## src/rtl/mips_pkg.sv

```systemverilog
// Shared constants for the MIPS datapath register file: widths, the
// hard-wired zero register index and the debug write-counter width.
package mips_pkg;

  localparam int DATA_W   = 32;
  localparam int ADDR_W   = 5;
  localparam int REG_ZERO = 0;
  localparam int CNT_W    = 16;

  localparam int DEPTH    = 1 << ADDR_W;

  // Saturating increment used by the debug counter.
  function automatic logic [CNT_W-1:0] sat_inc(input logic [CNT_W-1:0] value);
    logic [CNT_W-1:0] result;
    result = value;
    if (value != {CNT_W{1'b1}}) begin
      result = value + CNT_W'(1);
    end
    return result;
  endfunction

endpackage

```

## src/rtl/rf_read_port.sv

```systemverilog
// One combinational read port: array select, register-zero check and
// same-cycle write forwarding. Unknown addresses fall through to zero.
module rf_read_port #(
  parameter int DATA_W = mips_pkg::DATA_W,
  parameter int ADDR_W = mips_pkg::ADDR_W
) (
  input  logic              active,
  input  logic [DATA_W-1:0] regs [1 << ADDR_W],
  input  logic [ADDR_W-1:0] addr,
  input  logic              we,
  input  logic [ADDR_W-1:0] waddr,
  input  logic [DATA_W-1:0] wdata,
  output logic [DATA_W-1:0] rdata
);

  import mips_pkg::*;

  localparam int PORT_DEPTH = 1 << ADDR_W;

  logic [DATA_W-1:0] sel;
  logic              addr_nonzero;
  logic              fwd;

  // Compare-and-select rather than an indexed read: an x on addr makes every
  // compare fail, so sel stays zero instead of propagating x.
  always_comb begin
    sel = '0;
    for (int i = 0; i < PORT_DEPTH; i++) begin
      if (addr == ADDR_W'(i)) begin
        sel = regs[i];
      end
    end
  end

  always_comb begin
    addr_nonzero = 1'b0;
    if (addr != ADDR_W'(REG_ZERO)) begin
      addr_nonzero = 1'b1;
    end
  end

  always_comb begin
    fwd = 1'b0;
    if (active && we && (waddr != ADDR_W'(REG_ZERO)) && (waddr == addr)) begin
      fwd = 1'b1;
    end
  end

  always_comb begin
    rdata = '0;
    if (!active) begin
      rdata = '0;
    end else if (fwd) begin
      rdata = wdata;
    end else if (addr_nonzero) begin
      rdata = sel;
    end
  end

endmodule

```

## src/rtl/reg_file.sv

```systemverilog
// 32-entry register file with two forwarding read ports, a hard-wired zero
// register and a saturating count of committed writes.
module reg_file #(
  parameter int DATA_W = mips_pkg::DATA_W,
  parameter int ADDR_W = mips_pkg::ADDR_W
) (
  input  logic              clk,
  input  logic              rst_n,
  input  logic              RegWrite,
  input  logic [ADDR_W-1:0] WriteReg,
  input  logic [DATA_W-1:0] WriteData,
  input  logic [ADDR_W-1:0] ReadReg1,
  input  logic [ADDR_W-1:0] ReadReg2,
  output logic [DATA_W-1:0] ReadData1,
  output logic [DATA_W-1:0] ReadData2,
  output logic [15:0]       WriteCount
);

  import mips_pkg::*;

  localparam int RF_DEPTH = 1 << ADDR_W;

  logic [DATA_W-1:0] regs [RF_DEPTH];
  logic [CNT_W-1:0]  count;
  logic              commit;

  always_comb begin
    commit = 1'b0;
    if (RegWrite && (WriteReg != ADDR_W'(REG_ZERO))) begin
      commit = 1'b1;
    end
  end

  // Register zero is cleared by reset and never written, so it reads as zero
  // even before the read-port zero check.
  always_ff @(posedge clk or negedge rst_n) begin
    if (!rst_n) begin
      for (int i = 0; i < RF_DEPTH; i++) begin
        regs[i] <= '0;
      end
    end else if (commit) begin
      regs[WriteReg] <= WriteData;
    end
  end

  always_ff @(posedge clk or negedge rst_n) begin
    if (!rst_n) begin
      count <= '0;
    end else if (commit) begin
      count <= sat_inc(count);
    end
  end

  assign WriteCount = count;

  rf_read_port #(
    .DATA_W (DATA_W),
    .ADDR_W (ADDR_W)
  ) u_read_port1 (
    .active (rst_n),
    .regs   (regs),
    .addr   (ReadReg1),
    .we     (RegWrite),
    .waddr  (WriteReg),
    .wdata  (WriteData),
    .rdata  (ReadData1)
  );

  rf_read_port #(
    .DATA_W (DATA_W),
    .ADDR_W (ADDR_W)
  ) u_read_port2 (
    .active (rst_n),
    .regs   (regs),
    .addr   (ReadReg2),
    .we     (RegWrite),
    .waddr  (WriteReg),
    .wdata  (WriteData),
    .rdata  (ReadData2)
  );

endmodule

```

## config.mk

```make
export PLATFORM = asap7
export DESIGN_NAME = reg_file
export DESIGN_NICKNAME = d
export VERILOG_FILES = /design/src/rtl/mips_pkg.sv /design/src/rtl/rf_read_port.sv /design/src/rtl/reg_file.sv
export SDC_FILE = /design/constraint.sdc
export NUM_CORES = 2
export LEC_CHECK = 0
export ABC_AREA = 1
export BUFFER_PORTS_ARGS = -buffer_cell BUFx2_ASAP7_75t_R
export CORE_UTILIZATION = 45
export CORNER = WC
export CTS_BUF_LIST = BUFx8_ASAP7_75t_R BUFx16f_ASAP7_75t_R
export CTS_CLUSTER_DIAMETER = 20
export DETAILED_ROUTE_END_ITERATION = 12
export SLEW_MARGIN = 10
export SYNTH_ARGS = -nofsm -noshare
export SYNTH_HDL_FRONTEND = slang
export SYNTH_SLANG_ARGS = --single-unit
```

## constraint.sdc

```tcl
# times in ps, capacitances in fF
create_clock -name clk -period 930 [get_ports clk]
set_input_delay 186 -clock clk [delete_from_list [all_inputs] [get_ports clk]]
set_output_delay 186 -clock clk [all_outputs]
set_load 2 [all_outputs]
```

# After elaboration in Yosys (flattened, before gate mapping)
# Index checks and enable logic that the tools add are counted.
# W data, S select, Z words.
[totals]
register_bits = 1040
latch_bits = 0
mem_bits_rw = 0
rom_bits = 0
in_bits = 50
output_inout_bits = 80
elab_cells = 192
n_memories = 0
[op_classes]
add_sub_neg = 1
n_mul = 0
n_div = 0
magnitude_cmp = 2
n_eq_ne = 65
shifts = 0
muxes = 78
n_bitwise = 1
reduce_logical = 12
[ops]
columns = ["op", "count"]
rows = [
  ["$mux W32", 71],
  ["$bwmux W1024", 1],
  ["$demux W32 S5", 1],
  ["$eq A5 B5 Y1 const B", 32],
  ["$eq A5 B4 Y1 const B", 16],
  ["$eq A5 B3 Y1 const B", 8],
  ["$eq A5 B2 Y1 const B", 4],
  ["$add A16 B1 Y16 const B", 1],
  ["$ne A16 B16 Y1 const B", 1],
  ["$reduce_bool A5 Y1", 3],
  ["$eq A5 B1 Y1 const B", 2],
  ["$eq A5 B5 Y1", 2],
  ["$logic_not A5 Y1", 2],
  ["$ge A6 B6 Y1 const B", 1],
  ["$logic_and A1 B1 Y1", 6],
  ["$lt A6 B1 Y1 const B", 1],
  ["$not A5 Y6", 1],
  ["$mux W1", 5],
  ["$reduce_and A2 Y1", 1],
]

# Longest topological paths before layout
[logic_depth]
depth_word = 36
mapped_depth = 22

# Hierarchy
# A second synthesis with hierarchy kept.
[hier_totals]
hier_cells = 8113
area_unflattened_um2 = 1013.864
[modules_own_cells]
columns = ["mod", "n_inst", "cells_each", "area_each_um2", "seq_area_each_um2"]
rows = [
  ["reg_file", 1, 4468, 644.013, 382.113],
  ["rf_read_port at u_read_port1", 1, 1860, 190.342, 0.000],
  ["rf_read_port at u_read_port2", 1, 1785, 179.509, 0.000],
]

# Worst setup path after synthesis
# Ideal clock, no wire load.
[synth_timing]
kind = "input to output"
startpoint = "in ReadReg2[0]"
endpoint = "out ReadData2[12]"
arrival_time_ps = 708.7
path_slack_ps = 35.3
cell_stages = 19
path_buffers = 2
path_cell_list = "BUFx6f > AND2x2 > NAND3x2 > INVx4 > BUFx6f > AO22x1 > OR4x1 > OAI21x1 > NAND3x1 > NOR3x1 > AOI21x1 > OAI21x1 > NAND2x1 > AOI211x1 > NAND3x1 > NOR3x1 > AOI21x1 > OAI21x1 > AOI21x1"
[synth_between]
elab_chain_len = 36
[synth_rtl]
columns = ["item", "line_no", "source"]
rows = [
  ["start: declaration", "reg_file.sv:13", "input logic [ADDR_W-1:0] ReadReg2,"],
  ["$logic_not A5 Y1", "rf_read_port.sv:29", "if (addr == ADDR_W'(i)) begin"],
  ["$mux W32 (32 in a row)", "rf_read_port.sv:29", ""],
  ["$mux W32", "rf_read_port.sv:55", "end else if (addr_nonzero) begin"],
  ["$mux W32 (*)", "rf_read_port.sv:53", "end else if (fwd) begin"],
  ["$mux W32 (*)", "rf_read_port.sv:51", "if (!active) begin"],
  ["end: declaration", "reg_file.sv:15", "output logic [DATA_W-1:0] ReadData2,"],
]
# Mark *: on every way between the ends. The rest lies on a longest branch, timed or not.

# Final worst setup path
[layout_timing]
startpoint = "in ReadReg2[3]"
endpoint = "out ReadData2[31]"
# Same word-level chain as after synthesis.

==> out/qor.txt <==
Synthesis Warnings -> 1
Minimum clock period -> 1078 ps
Seq/Total Area, Yosys -> 0.399
Final #Nets -> 8691
Critical Path Start Type -> primary input
Total Routing Usage GR -> 0.144
Hpwl dp -> 21200 um
# port buffers -> 129
Sink Count -> 1008
Slowest stage delay, CP -> 55 ps
Failing checks -> setup timing
Post-synthesis compound-gate area fraction -> 0.219
Die width -> 48.2 um
CTS tree -> done
Bufs and invs on worst path -> 3
Outcome -> finished with violations
Simple-gate share of the synthesized area -> 0.297
Die area -> 2320 sq um
RSZ-0062 raised after global routing -> true
Worst-margin pin slew -> 282 ps
Yosys reg bits -> 1008
Layout cell share with drive strength beyond 1 -> 0.210
First-pass GRT wire length -> 40500 um
Routability-driven placement congestion ratio -> 0.612
IO Pins -> 130
Fin worst setup slack -> -148 ps
Vias/cell -> 8.00
Largest family of logic cells by synthesized area -> simple AND/OR/NAND/NOR gates
Post-Syn Area per Cell -> 0.130 sq um
Dpl ws -> -171 ps
Max-slew headroom -> 0.118
Number of global-route vias before repair -> 61439
Starting Density -> 0.453
Crit path max fanout -> 8
Num rows -> 170
Worst path top cell family by delay -> simple AND/OR/NAND/NOR gates
Clock Skew -> 12.6 ps
Post-route DRC -> 0
Pin count of the biggest net entering global routing -> 74
Max Freq -> 928 MHz
# setup viols final -> 64
M4 routed WL -> 3740 um
Worst vdd ir -> 0.00185 V
H-tree Lvls -> 2
Critical path arrival -> 892 ps
Final Cycle Share -> 1.16
Highest-delay cell along the critical path -> NAND3x2
Setup Total Neg Slack -> -7697 ps
MaxCap Viol Count -> 0
CTS max path bufs -> 3
CTS Buf Count -> 60
Root Buffer -> BUFx16f
Worst Setup End Kind -> primary output
Synthesized instance count -> 7354
Reg-to-reg slack, setup -> 261 ps
Area growth syn-to-layout -> 13.0%
CP required -> 744 ps
Mapped cell area -> 959 sq um
# hold bufs at CTS -> 0
Cell Chain, Critical Path -> BUFx12f -> NOR2x2 -> NAND3x2 -> BUFx3 -> NOR2x1 -> NOR2x1 -> NAND3x1 -> NOR3x1 -> OAI21x1 -> NOR3x1 -> NAND3x1 -> OAI21x1 -> NAND2x1 -> AOI21x1 -> NAND3x1 -> NOR3x1 -> NAND3x1 -> NOR3x1 -> AOI21x1 -> OAI21x1 -> AOI21x1 -> BUFx3
Setup CP Type -> in2out
Via count -> 72978
Remaining global-route overflow -> 0
Core area -> 2120 sq um
WL M2 -> 10500 um
Starting DRC count in detailed routing -> 1698
Routed length per instance -> 3.12 um
Post-DRT Antenna Nets -> 0
Synth cell types -> 40
Hold Path Class -> in2async
Power per cell area -> 2520 nW/um^2
Final hold vios -> 0
CTS clock-pin slew for the worst setup and hold paths -> 24 ps
M3 WL -> 13600 um
Max Slew Vio Count -> 0
Pleak -> 12500 nW
Final WL -> 28500 um
DRT Pass-1 Iters -> 6
Post-synthesis xor/xnor area fraction -> 0.00368
Adder-cell share of the synthesized area -> 0
Diodes inserted -> 0
Filler Cells Inserted -> 11193
Worst-Skew Late Latency -> 131 ps
Height of the chip -> 48.2 um
synthesized netlist by cell type (all sizes together):
cell       number  area share
NOR2         1081       0.099
AO22           46      0.0063
DFFASRHQN    1008        0.40
AND3          230       0.021
OR5             3     0.00037
AOI22          12      0.0018
OAI21         157       0.019
BUF           569       0.045
AND4           22      0.0023
XOR2           12      0.0020
INV           783       0.036
AND2          202       0.019
AOI211         25      0.0046
AO221          91       0.014
OAI22          10      0.0015
XNOR2          10      0.0017
OA21          588       0.063
OA211           3     0.00037
AOI221          1     0.00021
NAND3         177       0.030
AND5           13      0.0016
OR2             4     0.00037
AO21          865       0.079
TIEHI           1    0.000046
OR4            25      0.0027
AOI21         247       0.030
NAND2         996       0.091
NOR3          173       0.029
worst register-to-register path, stage by stage, from the launching register on:
cell and delay (ps):
DFFASRHQNx1 110, NOR2x1 33, AND4x1 60, AND3x1 51, AND2x2 38, AND3x1 48, AND3x1 43, AND3x1 41
INVx1 14, OA21x2 58, AND2x2 52, AND3x1 34, XOR2x2 51
where the power goes:
group,switching (mW),total [mW],internal [mW]
sequential,0.127,1.22,1.09
clock,0.380,0.777,0.397
combinational,0.410,0.725,0.305
total,0.918,2.72,1.79
registers in the layout, summed over array words and instances (netlist names):
name / cells
WriteCount: 16
regs: 992
layout by cell type, fill, tap and decap left out, drive strengths merged:
cell / instances
AND2: 203
AND3: 230
AND4: 22
AND5: 13
AO21: 865
AO22: 46
AO221: 91
AOI21: 247
AOI211: 25
AOI22: 12
AOI221: 1
BUF: 857
CKINVDC: 1
DFFASRHQN: 1008
INV: 823
NAND2: 996
NAND3: 177
NOR2: 1081
NOR3: 173
OA21: 588
OA211: 3
OAI21: 157
OAI22: 10
OR2: 4
OR4: 25
OR5: 3
TIEHI: 1008
XNOR2: 10
XOR2: 12
final cells by class:
| cell class | count | area [sq um] | share of cell area |
|---|---|---|---|
| multi-input cells | 4994 | 502 | 0.463 |
| flip-flops and latches | 1008 | 382 | 0.353 |
| repair buffers | 784 | 82.5 | 0.0762 |
| tie cells | 1008 | 44.1 | 0.0407 |
| inverters | 783 | 35.6 | 0.0329 |
| clock buffers | 73 | 21.7 | 0.0200 |
| well taps | 426 | 12.4 | 0.0115 |
| clock inverters | 39 | 2.86 | 0.00264 |
| repair inverters | 2 | 0.160 | 0.000148 |
path summary, 6_finish.rpt:
kind                             endpoint     startpoint  depth (start not counted)
setup / recovery            ReadData2[31]    ReadReg2[3]                         22
min in group clk            WriteCount[9]  WriteCount[9]                          1
hold reg to reg             WriteCount[9]  WriteCount[9]                          1
hold / removal                  regs[800]          rst_n                          1
max in group asynchronous       regs[561]          rst_n                          5
setup reg to reg           WriteCount[12]  WriteCount[1]                         12
repair_timing:
item | CTS | global route
pin swaps | 105 | 67
gates resized for setup | 199 | 61
setup buffers | 54 | 19
gates cloned | 4 | 0
setup endpoints to repair | 64 | 64
metal layers:
layer / track usage / part of all wire
M2: 0.354 / 0.37
M3: 0.287 / 0.48
M4: 0.0423 / 0.13
M5: 0.0209 / 0.022
M6: 0.000186 / 0.00028
M7: 0 / 0
per-stage QoR:
step	hold WS [ps]	power [mW]	utilization	instances	cell area, sq um
3_3_place_gp	85.3	1.93	0.491	8926	1040
5_1_grt	41.8	2.80	0.512	9117	1080
2_1_floorplan	80.9	1.78	-	8361	1000
3_5_place_dp	84.4	1.94	0.491	8928	1040
6_report	56.5	2.72	0.512	9117	1080
4_1_cts	40.2	2.72	0.509	9096	1080
cells by family (layout without fill, tap and decap cells):
logic type                Yosys count  after routing
AOI/OAI and AO/OA                2045           2045
xor gates and xnor gates           22             22
buffers and inverters            1352           1681
DFF                              1008           1008
other                               1           1008
and+or+nand+nor                  2926           2927
(Power assumes the default switching activity.)
